[src/rtl/jtag_pkg.sv]
// jtag_pkg
// Shared definitions for the TAP controller: the 16 TAP state encodings,
// the instruction opcodes, the IR capture pattern and the internal DR
// select type.
// No ports; imported by jtag_tap_fsm, jtag_tap and the testbench.
package jtag_pkg;

  typedef enum logic [3:0] {
    TAP_TLR     = 4'h0,
    TAP_RTI     = 4'h1,
    TAP_SELDR   = 4'h2,
    TAP_CAPDR   = 4'h3,
    TAP_SHDR    = 4'h4,
    TAP_EX1DR   = 4'h5,
    TAP_PAUSEDR = 4'h6,
    TAP_EX2DR   = 4'h7,
    TAP_UPDDR   = 4'h8,
    TAP_SELIR   = 4'h9,
    TAP_CAPIR   = 4'hA,
    TAP_SHIR    = 4'hB,
    TAP_EX1IR   = 4'hC,
    TAP_PAUSEIR = 4'hD,
    TAP_EX2IR   = 4'hE,
    TAP_UPDIR   = 4'hF
  } tap_state_e;

  // Opcodes are given as integers and sized to IR_BITS at the point of use.
  // BYPASS is all-ones, expressed as -1 so the sized cast fills every bit.
  localparam int OP_EXTEST   = 0;
  localparam int OP_IDCODE   = 1;
  localparam int OP_SCAN_N   = 2;
  localparam int OP_USERCODE = 3;
  localparam int OP_BYPASS   = -1;

  localparam logic [1:0] IR_CAPTURE = 2'b01;

  typedef enum logic [1:0] {
    SEL_BYPASS   = 2'd0,
    SEL_IDCODE   = 2'd1,
    SEL_USERCODE = 2'd2,
    SEL_GPIO     = 2'd3
  } dr_sel_e;

endpackage

[src/rtl/jtag_tap_if.sv]
// jtag_tap_if
// Groups the TAP pin signals (tms/tdi/tdo/tdo_ena) and the signals shared
// with the downstream GPIO scan-chain block (gpios_tdo, DR strobes,
// instruction selects, debug state).
// Modports: master = JTAG host / GPIO side, slave = the TAP controller.
interface jtag_tap_if;
  logic       tms;
  logic       tdi;
  logic       tdo;
  logic       tdo_ena;
  logic       gpios_tdo;
  logic       capture_dr;
  logic       shift_dr;
  logic       update_dr;
  logic       scan_n_ir;
  logic       extest_ir;
  logic [3:0] tap_state;

  modport master (
    output tms, tdi, gpios_tdo,
    input  tdo, tdo_ena, capture_dr, shift_dr, update_dr,
           scan_n_ir, extest_ir, tap_state
  );

  modport slave (
    input  tms, tdi, gpios_tdo,
    output tdo, tdo_ena, capture_dr, shift_dr, update_dr,
           scan_n_ir, extest_ir, tap_state
  );
endinterface

[src/rtl/jtag_tap_fsm.sv]
// jtag_tap_fsm
// 16-state TAP controller: state register, TMS next-state logic and
// zero-latency state decodes.
// Ports: tck, reset (sync, active-high), tms in; state plus one-hot
// decodes (in_tlr, capture/shift/update for DR and IR) out.
//
// state   | meaning
// --------+----------------------------------------------
// TLR     | test-logic-reset, IR forced to IDCODE
// RTI     | run-test/idle
// SELDR   | select DR scan
// CAPDR   | parallel load of the selected DR
// SHDR    | shift selected DR, tdo enabled
// EX1DR   | exit1 DR, registers held
// PAUSEDR | pause DR, registers held
// EX2DR   | exit2 DR, registers held
// UPDDR   | update DR strobe
// SELIR   | select IR scan
// CAPIR   | load IR shifter with capture pattern
// SHIR    | shift IR shifter, tdo enabled
// EX1IR   | exit1 IR, registers held
// PAUSEIR | pause IR, registers held
// EX2IR   | exit2 IR, registers held
// UPDIR   | transfer IR shifter into IR
module jtag_tap_fsm
  import jtag_pkg::*;
(
  input  logic       tck,
  input  logic       reset,
  input  logic       tms,
  output tap_state_e state,
  output logic       in_tlr,
  output logic       capture_dr,
  output logic       shift_dr,
  output logic       update_dr,
  output logic       capture_ir,
  output logic       shift_ir,
  output logic       update_ir
);

  tap_state_e state_q, state_d;

  always_ff @(posedge tck) begin
    if (reset) state_q <= TAP_TLR;
    else       state_q <= state_d;
  end

  always_comb begin
    state_d = state_q;
    unique case (state_q)
      TAP_TLR:     state_d = tms ? TAP_TLR     : TAP_RTI;
      TAP_RTI:     state_d = tms ? TAP_SELDR   : TAP_RTI;
      TAP_SELDR:   state_d = tms ? TAP_SELIR   : TAP_CAPDR;
      TAP_CAPDR:   state_d = tms ? TAP_EX1DR   : TAP_SHDR;
      TAP_SHDR:    state_d = tms ? TAP_EX1DR   : TAP_SHDR;
      TAP_EX1DR:   state_d = tms ? TAP_UPDDR   : TAP_PAUSEDR;
      TAP_PAUSEDR: state_d = tms ? TAP_EX2DR   : TAP_PAUSEDR;
      TAP_EX2DR:   state_d = tms ? TAP_UPDDR   : TAP_SHDR;
      TAP_UPDDR:   state_d = tms ? TAP_SELDR   : TAP_RTI;
      TAP_SELIR:   state_d = tms ? TAP_TLR     : TAP_CAPIR;
      TAP_CAPIR:   state_d = tms ? TAP_EX1IR   : TAP_SHIR;
      TAP_SHIR:    state_d = tms ? TAP_EX1IR   : TAP_SHIR;
      TAP_EX1IR:   state_d = tms ? TAP_UPDIR   : TAP_PAUSEIR;
      TAP_PAUSEIR: state_d = tms ? TAP_EX2IR   : TAP_PAUSEIR;
      TAP_EX2IR:   state_d = tms ? TAP_UPDIR   : TAP_SHIR;
      TAP_UPDIR:   state_d = tms ? TAP_SELDR   : TAP_RTI;
      default:     state_d = TAP_TLR;
    endcase
  end

  always_comb begin
    state      = state_q;
    in_tlr     = (state_q == TAP_TLR);
    capture_dr = (state_q == TAP_CAPDR);
    shift_dr   = (state_q == TAP_SHDR);
    update_dr  = (state_q == TAP_UPDDR);
    capture_ir = (state_q == TAP_CAPIR);
    shift_ir   = (state_q == TAP_SHIR);
    update_ir  = (state_q == TAP_UPDIR);
  end

endmodule

[src/rtl/jtag_tap.sv]
// jtag_tap
// TAP controller top: instruction register, IDCODE/BYPASS (and optional
// USERCODE) data registers, instruction decode and the tdo mux.
// Ports: tck, reset (sync, active-high), bus (jtag_tap_if.slave) carrying
// tms/tdi/tdo/tdo_ena, gpios_tdo, DR strobes, scan_n/extest selects and
// the debug tap_state.
// Build option: define JTAG_TAP_USERCODE_EN to add the 32-bit USERCODE DR
// on opcode 3; without it opcode 3 falls through to BYPASS.
module jtag_tap
  import jtag_pkg::*;
#(
  parameter int          IR_BITS        = 4,
  parameter logic [31:0] IDCODE_VALUE   = 32'h0000_0001,
  parameter logic [31:0] USERCODE_VALUE = 32'h0000_0000
) (
  input  logic       tck,
  input  logic       reset,
  jtag_tap_if.slave  bus
);

  localparam logic [IR_BITS-1:0] IR_EXTEST   = IR_BITS'(OP_EXTEST);
  localparam logic [IR_BITS-1:0] IR_IDCODE   = IR_BITS'(OP_IDCODE);
  localparam logic [IR_BITS-1:0] IR_SCAN_N   = IR_BITS'(OP_SCAN_N);

  tap_state_e state;
  logic in_tlr, capture_dr, shift_dr, update_dr;
  logic capture_ir, shift_ir, update_ir;

  jtag_tap_fsm u_fsm (
    .tck        (tck),
    .reset      (reset),
    .tms        (bus.tms),
    .state      (state),
    .in_tlr     (in_tlr),
    .capture_dr (capture_dr),
    .shift_dr   (shift_dr),
    .update_dr  (update_dr),
    .capture_ir (capture_ir),
    .shift_ir   (shift_ir),
    .update_ir  (update_ir)
  );

  logic [IR_BITS-1:0] ir_q, ir_d;
  logic [IR_BITS-1:0] ir_shift_q, ir_shift_d;
  logic [31:0]        idcode_dr_q, idcode_dr_d;
  logic               bypass_dr_q, bypass_dr_d;
  dr_sel_e            dr_sel;
  logic               tdo_mux;

  // Anything not explicitly recognised selects the 1-bit bypass register.
  always_comb begin
    dr_sel = SEL_BYPASS;
    if (ir_q == IR_EXTEST || ir_q == IR_SCAN_N) dr_sel = SEL_GPIO;
    else if (ir_q == IR_IDCODE)                 dr_sel = SEL_IDCODE;
`ifdef JTAG_TAP_USERCODE_EN
    else if (ir_q == IR_BITS'(OP_USERCODE))     dr_sel = SEL_USERCODE;
`endif
  end

  always_comb begin
    ir_shift_d = ir_shift_q;
    if (capture_ir)    ir_shift_d = IR_BITS'(IR_CAPTURE);
    else if (shift_ir) ir_shift_d = {bus.tdi, ir_shift_q[IR_BITS-1:1]};

    ir_d = ir_q;
    if (in_tlr)         ir_d = IR_IDCODE;
    else if (update_ir) ir_d = ir_shift_q;

    idcode_dr_d = idcode_dr_q;
    bypass_dr_d = bypass_dr_q;
    if (dr_sel == SEL_IDCODE) begin
      if (capture_dr)    idcode_dr_d = IDCODE_VALUE;
      else if (shift_dr) idcode_dr_d = {bus.tdi, idcode_dr_q[31:1]};
    end
    if (dr_sel == SEL_BYPASS) begin
      if (capture_dr)    bypass_dr_d = 1'b0;
      else if (shift_dr) bypass_dr_d = bus.tdi;
    end
  end

  always_ff @(posedge tck) begin
    if (reset) begin
      ir_q        <= IR_IDCODE;
      ir_shift_q  <= '0;
      idcode_dr_q <= '0;
      bypass_dr_q <= 1'b0;
    end else begin
      ir_q        <= ir_d;
      ir_shift_q  <= ir_shift_d;
      idcode_dr_q <= idcode_dr_d;
      bypass_dr_q <= bypass_dr_d;
    end
  end

`ifdef JTAG_TAP_USERCODE_EN
  logic [31:0] usercode_dr_q, usercode_dr_d;

  always_comb begin
    usercode_dr_d = usercode_dr_q;
    if (dr_sel == SEL_USERCODE) begin
      if (capture_dr)    usercode_dr_d = USERCODE_VALUE;
      else if (shift_dr) usercode_dr_d = {bus.tdi, usercode_dr_q[31:1]};
    end
  end

  always_ff @(posedge tck) begin
    if (reset) usercode_dr_q <= '0;
    else       usercode_dr_q <= usercode_dr_d;
  end
`else
  // USERCODE_VALUE has no register to load in this build.
  logic unused_usercode_value;
  assign unused_usercode_value = ^USERCODE_VALUE;
`endif

  always_comb begin
    tdo_mux = 1'b0;
    if (shift_ir) begin
      tdo_mux = ir_shift_q[0];
    end else if (shift_dr) begin
      case (dr_sel)
        SEL_GPIO:     tdo_mux = bus.gpios_tdo;
        SEL_IDCODE:   tdo_mux = idcode_dr_q[0];
`ifdef JTAG_TAP_USERCODE_EN
        SEL_USERCODE: tdo_mux = usercode_dr_q[0];
`endif
        default:      tdo_mux = bypass_dr_q;
      endcase
    end
  end

  assign bus.tdo        = tdo_mux;
  assign bus.tdo_ena    = shift_ir | shift_dr;
  assign bus.capture_dr = capture_dr;
  assign bus.shift_dr   = shift_dr;
  assign bus.update_dr  = update_dr;
  assign bus.scan_n_ir  = (ir_q == IR_SCAN_N);
  assign bus.extest_ir  = (ir_q == IR_EXTEST);
  assign bus.tap_state  = state;

endmodule

[src/flat_wrapper.sv]
// flat-port wrapper written by rule: the top's interface ports become plain ports
module jtag_tap_flat import jtag_pkg::*;
#(
  parameter int          IR_BITS        = 4,
  parameter logic [31:0] IDCODE_VALUE   = 32'h0000_0001,
  parameter logic [31:0] USERCODE_VALUE = 32'h0000_0000
)
  (tck, reset, bus_tms, bus_tdi, bus_gpios_tdo, bus_tdo, bus_tdo_ena, bus_capture_dr, bus_shift_dr, bus_update_dr, bus_scan_n_ir, bus_extest_ir, bus_tap_state);
  jtag_tap_if bus_i ();
  input  logic tck;
  input  logic reset;
  input wire logic [$bits(bus_i.tms)-1:0] bus_tms;
  input wire logic [$bits(bus_i.tdi)-1:0] bus_tdi;
  input wire logic [$bits(bus_i.gpios_tdo)-1:0] bus_gpios_tdo;
  output wire logic [$bits(bus_i.tdo)-1:0] bus_tdo;
  output wire logic [$bits(bus_i.tdo_ena)-1:0] bus_tdo_ena;
  output wire logic [$bits(bus_i.capture_dr)-1:0] bus_capture_dr;
  output wire logic [$bits(bus_i.shift_dr)-1:0] bus_shift_dr;
  output wire logic [$bits(bus_i.update_dr)-1:0] bus_update_dr;
  output wire logic [$bits(bus_i.scan_n_ir)-1:0] bus_scan_n_ir;
  output wire logic [$bits(bus_i.extest_ir)-1:0] bus_extest_ir;
  output wire logic [$bits(bus_i.tap_state)-1:0] bus_tap_state;
  assign bus_i.tms = bus_tms;
  assign bus_i.tdi = bus_tdi;
  assign bus_i.gpios_tdo = bus_gpios_tdo;
  assign bus_tdo = bus_i.tdo;
  assign bus_tdo_ena = bus_i.tdo_ena;
  assign bus_capture_dr = bus_i.capture_dr;
  assign bus_shift_dr = bus_i.shift_dr;
  assign bus_update_dr = bus_i.update_dr;
  assign bus_scan_n_ir = bus_i.scan_n_ir;
  assign bus_extest_ir = bus_i.extest_ir;
  assign bus_tap_state = bus_i.tap_state;
  jtag_tap #(.IR_BITS(IR_BITS), .IDCODE_VALUE(IDCODE_VALUE), .USERCODE_VALUE(USERCODE_VALUE)) u_core (.tck(tck), .reset(reset), .bus(bus_i));
endmodule
[config.mk]
export PLATFORM = ihp-sg13g2
export DESIGN_NAME = jtag_tap_flat
export DESIGN_NICKNAME = d
export VERILOG_FILES = /design/src/rtl/jtag_pkg.sv /design/src/rtl/jtag_tap_if.sv /design/src/rtl/jtag_tap_fsm.sv /design/src/rtl/jtag_tap.sv /design/src/flat_wrapper.sv
export SDC_FILE = /design/constraint.sdc
export NUM_CORES = 1
export LEC_CHECK = 0
export BUFFER_PORTS_ARGS = -buffer_cell sg13g2_buf_2
export CAP_MARGIN = 20
export CORE_MARGIN = 20
export CORE_UTILIZATION = 25
export CTS_CLUSTER_DIAMETER = 150
export DETAILED_ROUTE_END_ITERATION = 6
export PLACE_DENSITY_LB_ADDON = 0.2
export SLEW_MARGIN = 20
export SYNTH_ARGS = -nofsm -noshare
export SYNTH_HDL_FRONTEND = slang
export SYNTH_SLANG_ARGS = --single-unit
[constraint.sdc]
create_clock -name tck -period 1.03 [get_ports tck]
set_input_delay 0.206 -clock tck [delete_from_list [all_inputs] [get_ports tck]]
set_output_delay 0.206 -clock tck [all_outputs]
set_load 0.005 [all_outputs]
==> results.json, run 1 <==
{
  "port_buffers": 15,
  "required_ns": 0.82,
  "dieArea_mm2": 0.02985,
  "fillCellCount": 1144,
  "htree_levels": 3,
  "ctsHoldBuffers": 0,
  "power_density_mw_per_mm2": 598.1,
  "worstSkewPairLatency_ns": 0.23,
  "use_metal4_pct": 0,
  "setup-tns-final_ns": -2.491,
  "final_common_cell": "tiehi",
  "cts_sinks": 45,
  "root_buffer": "buf_4",
  "critical_path_arrival_ns": 0.92,
  "rows": 34,
  "maxCapViolCount": 0,
  "routed_via_density": 4.822,
  "rsz0062_at_grt": "true",
  "io_pins": 16,
  "period_share_pct": 109.0,
  "finalClockSkew_ns": 0.006647,
  "vias": 1818,
  "area_delta_synth_final_pct": 30.55,
  "grt_pass1_vias": 2015,
  "grtUsagemetal2_pct": 8.142,
  "max_slew.worst_pin.slew_ns": 0.1447,
  "finalNetCount": 377,
  "final_cell_count_no_fill": 377,
  "crit_type": "flop to output port",
  "drt-total-wl_um": 6923,
  "antenna_found_initial": 0,
  "dpl.hpwl_um": 4994,
  "yosysUniqueCellTypes": 24,
  "die_height_um": 172.8,
  "synth_cells": 249,
  "ys_seq_area_share_pct": 50.02,
  "gp_congestion": 0.4640,
  "drv_fanout": 0,
  "start_util_pct": 25.88,
  "power_leakage_uw": 0.7269,
  "max_freq_ghz": 0.8907,
  "timing_hold_violations_final": 0,
  "min_path_type": "input pin to flop",
  "worst_slack_ns": -0.09266,
  "drc": 0,
  "syn_area_mm2": 0.004407,
  "place_inst": 342,
  "grt_max_degree": 9,
  "tap_cells": 0,
  "violations": "negative setup slack",
  "setup_violations": 36,
  "final_cell_mix": "tiehi (45), dfrbpq_1 (39), and2_1 (36), buf_1 (36), mux2_1 (35)",
  "metal3_usage_pct": 5.795,
  "cts_buffers": 9,
  "avgSynthCellArea_um2": 17.70,
  "crit_fanout": 5,
  "n_antenna_cell": 0,
  "grt.total_usage_pct": 3.423,
  "yosysWarnings": 1,
  "grt_pass1_wl_um": 11520,
  "ant_nets": 0,
  "drtIter0Drc": 48,
  "status": "finished, violations left",
  "period_minus_slack_ns": 1.123,
  "ys_ff_latch": 45,
  "clkSlewWorstSetupHoldPaths_ns": 0.05,
  "core_mm2": 0.01703,
  "cts_tree": "built",
  "holdWs_ns": 0.1820,
  "firstDrtPassIters": 4,
  "grt-ovfl-total": 0,
  "endpoint_kind": "output port",
  "clk_path_buf_depth": 2,
  "drive_gt1_share_pct": 22.02,
  "wl_per_cell_um": 18.36,
  "relSlewSlack_pct": 94.23,
  "top_usage_layer": "Metal2",
  "crit_path_start_kind": "flop",
  "ir_drop_mv": 4.260,
  "dp_slack_ns": -0.04202,
  "drv_slew": 0,
  "die_w_um": 172.8
}
## power breakdown
group / internal [µW] / switching, µW / total, µW
clock network: 374 / 401 / 775
registers: 2370 / 6.75 / 2370
logic: 156 / 137 / 293
## routing by layer
layer / share of wire [%] / wire, µm / up-vias
Metal2: 55 / 3816 / 750
Metal4: 0.26 / 18 / 0
Metal1: - / - / 1064
Metal3: 45 / 3087 / 4
Metal5: 0 / 0 / -
## logic make-up after synthesis
family | count (synthesis) | share of synthesized area (%)
mux | 35 | 14.41
other cells | 1 | 0.1647
compound gates | 22 | 4.856
buf+inv | 24 | 5.517
xor+xnor | 1 | 0.3294
flops | 45 | 50.02
simple gates | 121 | 24.70
## timing repair
item | 4_1_cts | 5_1_grt
pin swaps | 9 | 9
setup buffers | 19 | 9
gates resized for setup | 35 | 23
setup endpoints to repair | 36 | 42
cloned | 0 | 0
## worst max-delay path: stages (launching register included)
cell and delay [ns]:
dfrbpq_2 0.21, buf_1 0.07, nand2b_1 0.08, o21ai_1 0.04, a22oi_1 0.09, o21ai_1 0.10
buf_2 0.10
## cells in the mapped netlist
| cell | n | share of area [%] |
|---|---|---|
| and2_2 | 1 | 0.25 |
| buf_8 | 5 | 2.7 |
| o21ai_1 | 8 | 1.6 |
| nor2_2 | 3 | 0.74 |
| buf_1 | 12 | 2.0 |
| nor3_1 | 4 | 0.82 |
| a21oi_1 | 10 | 2.1 |
| tiehi | 1 | 0.16 |
| nor2b_1 | 35 | 7.2 |
| nand2b_1 | 6 | 1.2 |
| nor2_1 | 8 | 1.3 |
| a22oi_1 | 2 | 0.49 |
| xnor2_1 | 1 | 0.33 |
| nand2_1 | 10 | 1.6 |
| and2_1 | 36 | 7.4 |
| or3_1 | 2 | 0.58 |
| dfrbpq_1 | 45 | 50 |
| and3_1 | 1 | 0.29 |
| or2_1 | 1 | 0.21 |
| a221oi_1 | 2 | 0.66 |
| nand3_1 | 11 | 2.3 |
| nor4_1 | 3 | 0.74 |
| inv_1 | 7 | 0.86 |
| mux2_1 | 35 | 14 |
## final timing paths
path | start | to | slack, ns | cells after the start
max | u_core.ir_q[0] | bus_tdo | -0.09 | 6
min | bus_tdi | u_core.ir_shift_q[3] | 0.18 | 3
max reg2reg | u_core.u_fsm.state[0] | u_core.idcode_dr_q[19] | -0.09 | 8
min reg2reg | u_core.ir_shift_q[3] | u_core.ir_shift_q[3] | 0.32 | 2
## area by class of cell
type                            count  area (µm²)  area share (%)
Tie cell                           45       326.6           5.676
Clock buffer                       13       159.7           2.775
Timing Repair Buffer               85       990.7           17.22
Sequential cell                    45        2215           38.51
Clock inverter                      3       16.33          0.2838
Inverter                            7       54.43          0.9461
Multi-Input combinational cell    179        1990           34.59
## metrics by stage
stage | total power (µW) | util, % | instance area [µm²]
final | 3441 | 33.79 | 5753
after floorplan | 2559 | - | 4728
after global routing | 3578 | 33.79 | 5753
after CTS | 3464 | 33.13 | 5641
after global placement | 2628 | 30.22 | 5146
after detailed placement | 2626 | 30.22 | 5146
## flip-flops by register name, indices dropped and copies added (netlist names)
register            cells
u_core.bypass_dr_q      1
u_core.u_fsm.state      4
u_core.ir_q             4
u_core.ir_shift_q       4
u_core.idcode_dr_q     32
Note: power is estimated with default switching activity, not from simulation.
==> run 2: changes to the inputs <==
SKIP_CTS_REPAIR_TIMING = 1   (was default)
==> run 2 against run 1 <==
The flow still finishes with violations (negative setup slack). Via count is 0.22% lower. Core utilization is 0.32 points higher. Worst hold slack worse by 0.00052 ns. Critical path type unchanged. Critical endpoint unchanged. Largest power group unchanged.
==> results.json, run 2 (synthesis results as in run 1) <==
{
  "core_mm2": 0.01703,
  "min_from": "bus_tdi",
  "io_pins": 16,
  "area_delta_synth_final_pct": 31.78,
  "n_antenna_cell": 0,
  "start_util_pct": 25.88,
  "firstDrtPassIters": 4,
  "worstSkewPairLatency_ns": 0.23,
  "max_freq_ghz": 0.8886,
  "maxCapViolCount": 0,
  "combPwrFrac_pct": 9.0,
  "top_usage_layer": "Metal2",
  "htree_levels": 3,
  "intPower_uw": 2913,
  "seqPwrFrac_pct": 68.6,
  "finalNetCount": 367,
  "reg2reg_slack_ns": -0.03,
  "setup_violations": 13,
  "antenna_found_initial": 0,
  "min_path_cells": 3,
  "power_density_mw_per_mm2": 595.6,
  "grt.total_usage_pct": 3.338,
  "grtUsagemetal2_pct": 7.817,
  "drv_fanout": 0,
  "grt_pass1_wl_um": 11210,
  "dieArea_mm2": 0.02985,
  "holdWs_ns": 0.1815,
  "port_buffers": 15,
  "final_cell_mix": "tiehi (45), dfrbpq_1 (39), and2_1 (36)",
  "period_minus_slack_ns": 1.125,
  "power.switching_uw": 545.3,
  "crit_type": "flop to output port",
  "min_path_type": "input pin to flop",
  "metal3_usage_pct": 5.747,
  "dp_slack_ns": -0.04202,
  "clkSlewWorstSetupHoldPaths_ns": 0.05,
  "place_inst": 342,
  "relSlewSlack_pct": 94.18,
  "required_ns": 0.82,
  "cts_sinks": 45,
  "grt-ovfl-total": 0,
  "cpPeakStageDelay_ns": 0.20,
  "cts_buffers": 9,
  "rows": 34,
  "violations": "negative setup slack",
  "worst_slack_ns": -0.09540,
  "ir_drop_mv": 4.744,
  "path_cells": "buf_1 -> nor2_2 -> buf_8 -> nand2_2 -> o21ai_1 -> buf_2",
  "timing.rr.start": "u_core.u_fsm.state[0]",
  "final_cell_count_no_fill": 367,
  "drt-total-wl_um": 6770,
  "grt_max_degree": 9,
  "routed_via_density": 4.943,
  "use_metal4_pct": 0,
  "die_height_um": 172.8,
  "slowest_stage": "dfrbpq_2",
  "period_share_pct": 109.3,
  "worstHoldEndpoint": "u_core.ir_shift_q[3]",
  "timing_hold_violations_final": 0,
  "crit_fanout": 4,
  "reg2reg_depth": 8,
  "fillCellCount": 1143,
  "die_w_um": 172.8,
  "drv_slew": 0,
  "critical_path_arrival_ns": 0.92,
  "clockPowerShare_pct": 22.5,
  "top_register": "u_core.idcode_dr_q",
  "wl_per_cell_um": 18.45,
  "power_leakage_uw": 0.7268,
  "gp_congestion": 0.4640,
  "drtIter0Drc": 62,
  "root_buffer": "buf_4",
  "crit_path_start_kind": "flop",
  "final_common_cell": "tiehi",
  "p_total_uw": 3459,
  "clk_path_buf_depth": 2,
  "grt_pass1_vias": 1967,
  "endpoint_kind": "output port",
  "cts_tree": "built",
  "finalClockSkew_ns": 0.005819,
  "drive_gt1_share_pct": 20.71,
  "status": "finished, violations left",
  "largest_register_ffs": 32,
  "max_slew.worst_pin.slew_ns": 0.1458,
  "r2r-end": "u_core.idcode_dr_q[14]",
  "tap_cells": 0,
  "rsz0062_at_grt": "true",
  "ant_nets": 0,
  "vias": 1814,
  "drc": 0,
  "dpl.hpwl_um": 4994,
  "switching_share_pct": 15.76
}
[run 2: changes by cell type in the layout (fill, tap and decap cells not counted), sizes merged]
cell	previous run	this run
buf	98	88
[run 2: worst max-delay path by stage]
stage	from	endpoint	slack, ns
floorplan	u_core.u_fsm.state[1]	u_core.idcode_dr_q[31]	-0.02
global placement	u_core.u_fsm.state[2]	u_core.idcode_dr_q[13]	0.01
detailed placement	u_core.u_fsm.state[2]	u_core.idcode_dr_q[13]	-0.04
CTS	u_core.u_fsm.state[0]	bus_tdo	-0.21
global route	u_core.ir_q[0]	bus_tdo	-0.17
finish	u_core.u_fsm.state[0]	bus_tdo	-0.1
[run 2: critical path: cells and delay by family (launching register included)]
kind	cells	cell delay (ns)
buffers and inverters	3	0.26
DFF	1	0.20
AOI/OAI and AO/OA	1	0.10
and+or+nand+nor	2	0.14
[run 2: metal layers]
layer / wire length (µm) / vias to the layer above / share of wire [%]
Metal5: 0 / - / 0
Metal1: - / 1043 / -
Metal4: 18 / 0 / 0.27
Metal2: 3668 / 763 / 54
Metal3: 3082 / 8 / 46
[run 2: layout make-up]
| type | count | area [µm²] | share of cell area [%] |
|---|---|---|---|
| Clock buffer | 13 | 159.7 | 2.749 |
| Sequential cell | 45 | 2215 | 38.14 |
| Timing Repair Buffer | 75 | 1058 | 18.21 |
| Clock inverter | 3 | 16.33 | 0.2812 |
| Tie cell | 45 | 326.6 | 5.623 |
| Multi-Input combinational cell | 179 | 1981 | 34.11 |
| Inverter | 7 | 50.80 | 0.8747 |
[run 2: per-stage QoR]
stage	instance area (µm²)	setup TNS, ns	util [%]
2_1_floorplan	4728	-0.5270	-
6_report	5808	-0.4502	34.11
3_3_place_gp	5146	0	30.22
4_1_cts	5322	-2.059	31.26
3_5_place_dp	5146	-0.5327	30.22
5_1_grt	5808	-1.669	34.11
[run 2: power groups by stage]
stage	clock network (µW)	registers [µW]	logic (µW)
6_report	777	2370	311
5_1_grt	893	2370	337
4_1_cts	823	2370	227
3_5_place_dp	0	2400	225
3_3_place_gp	0	2400	227
2_1_floorplan	0	2400	157
==> run 3: changes to the inputs <==
ABC_AREA = 1   (was default)
==> run 3 against run 2 <==
The flow still finishes with violations (negative setup slack). Wire length up 13%. Sequential power up 26%. Count of clock-buffer cells in the layout decreased by 4. Largest power group unchanged.
==> results.json, run 3 <==
{
  "status": "finished, violations left",
  "violations": "negative setup slack",
  "worst_slack_ns": -0.1484,
  "clkSlewWorstSetupHoldPaths_ns": 0.05,
  "highest_layer": "Metal4",
  "yosys-top-cells-count": "nor2_1 (51), dfrbpq_1 (45), a21oi_1 (44), nand2_1 (33), inv_1 (23)",
  "finalNetCount": 413,
  "routed_via_density": 4.949,
  "wl_metal3_um": 3147,
  "rsz0062_at_grt": "true",
  "grt.total_usage_pct": 3.543,
  "grt_pass1_wl_um": 11660,
  "yosysWarnings": 1,
  "path_cells": "buf_2 -> inv_2 -> o21ai_1 -> nand2_1 -> nand3_1 -> nand2_1 -> nand2_1 -> buf_2",
  "drc": 0,
  "tap_cells": 0,
  "ys_ff_latch": 45,
  "max_slew.worst_pin.slew_ns": 0.1865,
  "grt-ovfl-total": 0,
  "multi_input_area_mm2": 0.001992,
  "drv_slew": 0,
  "die_w_um": 168.8,
  "min_path_cells": 3,
  "rows": 33,
  "ys.flop_type": "dfrbpq_1",
  "drv_fanout": 0,
  "slowest_stage": "dfrbpq_1",
  "fillCellCount": 1040,
  "place_area_mm2": 0.004921,
  "period_minus_slack_ns": 1.178,
  "start_util_pct": 25.92,
  "antenna_found_initial": 0,
  "crit_fanout": 3,
  "grt_max_degree": 9,
  "drtIter0Drc": 67,
  "r2r-end": "u_core.idcode_dr_q[7]",
  "ir_drop_mv": 9.949,
  "cpPeakStageDelay_ns": 0.19,
  "wl_per_cell_um": 18.78,
  "root_buffer": "buf_4",
  "max_freq_ghz": 0.8486,
  "cts_buffers": 9,
  "route.metal4.wl_um": 37,
  "period_share_pct": 114.4,
  "vias": 2024,
  "crit_type": "flop to output port",
  "cp_num_buf_inv": 3,
  "power_leakage_uw": 0.6508,
  "cts_tree": "built",
  "top_register": "u_core.idcode_dr_q",
  "worstHoldEndpoint": "u_core.u_fsm.state[1]",
  "port_buffers": 15,
  "maxCapViolCount": 0,
  "cp_top_family": "simple AND/OR/NAND/NOR gates",
  "gp_congestion": 0.4655,
  "drive_gt1_share_pct": 40.34,
  "n_antenna_cell": 0,
  "setup_violations": 39,
  "setup-tns-final_ns": -1.848,
  "synth_top_area_share_pct": 53.20,
  "power_density_mw_per_mm2": 901.9,
  "relSlewSlack_pct": 92.56,
  "reg2reg_slack_ns": -0.07,
  "grt_pass1_vias": 2061,
  "required_ns": 0.82,
  "dpl.hpwl_um": 5375,
  "firstDrtPassIters": 4,
  "yosysUniqueCellTypes": 21,
  "endpoint_kind": "output port",
  "fin_area_mm2": 0.006118,
  "worst_path_most_repeated_cell": "nand2_1",
  "yosysMostFrequentCell": "nor2_1",
  "cts_sinks": 45,
  "ys_seq_area_share_pct": 53.20,
  "synth_cells": 271,
  "htree_levels": 3,
  "area_delta_synth_final_pct": 47.64,
  "worstSkewPairLatency_ns": 0.23,
  "final_common_cell": "tiehi",
  "final_cell_mix": "tiehi (45), dfrbpq_1 (41), buf_1 (40)",
  "largest_register_ffs": 32,
  "drt-total-wl_um": 7679,
  "crit_path_start_kind": "flop",
  "timing.rr.start": "u_core.u_fsm.state[2]",
  "min_from": "bus_tms",
  "io_pins": 16,
  "critical_path_arrival_ns": 0.97,
  "avgSynthCellArea_um2": 15.29,
  "ant_nets": 0,
  "clk_path_buf_depth": 2,
  "dieArea_mm2": 0.02848,
  "timing_hold_violations_final": 0,
  "finalClockSkew_ns": 0.004245,
  "reg2reg_depth": 11,
  "core_mm2": 0.01599,
  "min_path_type": "input pin to flop",
  "synth.area.top_cells": "dfrbpq_1 (53%), a21oi_1 (9.6%), nor2_1 (8.9%), nand2_1 (5.8%), nor3_1 (4.6%)",
  "syn_area_mm2": 0.004144,
  "wl_metal2_um": 4493,
  "die_height_um": 168.8,
  "synth_top_cell_by_area": "dfrbpq_1",
  "register_area_mm2": 0.002212
}
## run 3: cell types whose count changed after synthesis, sizes merged, moves of 4 or more
| cell | previous run | this run |
|---|---|---|
| mux2 | 35 | 0 |
| a21oi | 10 | 44 |
| nand3 | 11 | 6 |
| buf | 17 | 13 |
| nand2 | 10 | 36 |
| nand2b | 6 | 1 |
| nor3 | 4 | 32 |
| o21ai | 8 | 13 |
| and2 | 37 | 0 |
| nor2b | 35 | 1 |
| nor2 | 11 | 52 |
| inv | 7 | 24 |
## run 3: final cells by class
type	count	area share, %
Timing Repair Buffer	95	20.46
Multi-Input combinational cell	188	32.56
Clock buffer	9	2.135
Inverter	24	3.084
Tie cell	45	5.338
Clock inverter	3	0.2669
Sequential cell	45	36.15
## run 3: how the worst max path moves through the flow
stage / start / to / slack (ns) / depth (start not counted)
CTS: u_core.ir_q[2] / bus_tdo / -0.24 / 8
floorplan: u_core.u_fsm.state[0] / u_core.idcode_dr_q[0] / 0.005 / 8
detailed placement: u_core.u_fsm.state[0] / u_core.idcode_dr_q[8] / -0.05 / 8
global route: u_core.ir_q[0] / bus_tdo / -0.27 / 8
global placement: u_core.u_fsm.state[0] / u_core.idcode_dr_q[9] / -0.02 / 8
finish: u_core.ir_q[1] / bus_tdo / -0.15 / 8
## run 3: power breakdown
group	switching, µW	internal (µW)
Combinational	844	958
Sequential	159	2830
Clock	396	330
Total	1400	4120
## run 3: worst reg2reg max path, stage by stage (launching register included)
cell and delay [ns]:
dfrbpq_2 0.21, inv_4 0.04, nor2_2 0.08, nand2_2 0.07
buf_1 0.08, nand2_2 0.04, nand2_2 0.07, buf_2 0.10
buf_8 0.09, buf_16 0.08, a21oi_2 0.07, nor3_2 0.05
## run 3: per-layer routing
layer	vias up	track usage (%)
Metal4	0	0
Metal1	1160	-
Metal5	-	0
Metal3	12	5.554
Metal2	852	9.028
## run 3: logic make-up (layout without fill, tap and decap cells)
kind of cell           after synthesis  after routing  share of synthesized area [%]
DFF                                 45             45                          53.20
and+or+nand+nor                    129            129                          26.71
buffers and inverters               37            131                          6.874
AOI/OAI and AO/OA                   59             59                          13.05
other                                1             45                         0.1751
## run 3: through the flow
step	power [µW]	hold slack, ns	worst slack (ns)	instances	util (%)
finish	5518	0.1605	-0.1484	409	38.27
global route	5811	0.1577	-0.2713	409	38.27
CTS	4773	0.1678	-0.2361	383	31.70
detailed placement	4037	0.2791	-0.05251	371	30.78
global placement	4034	0.2804	-0.02175	371	30.78
floorplan	3692	0.2655	0.004967	315	-
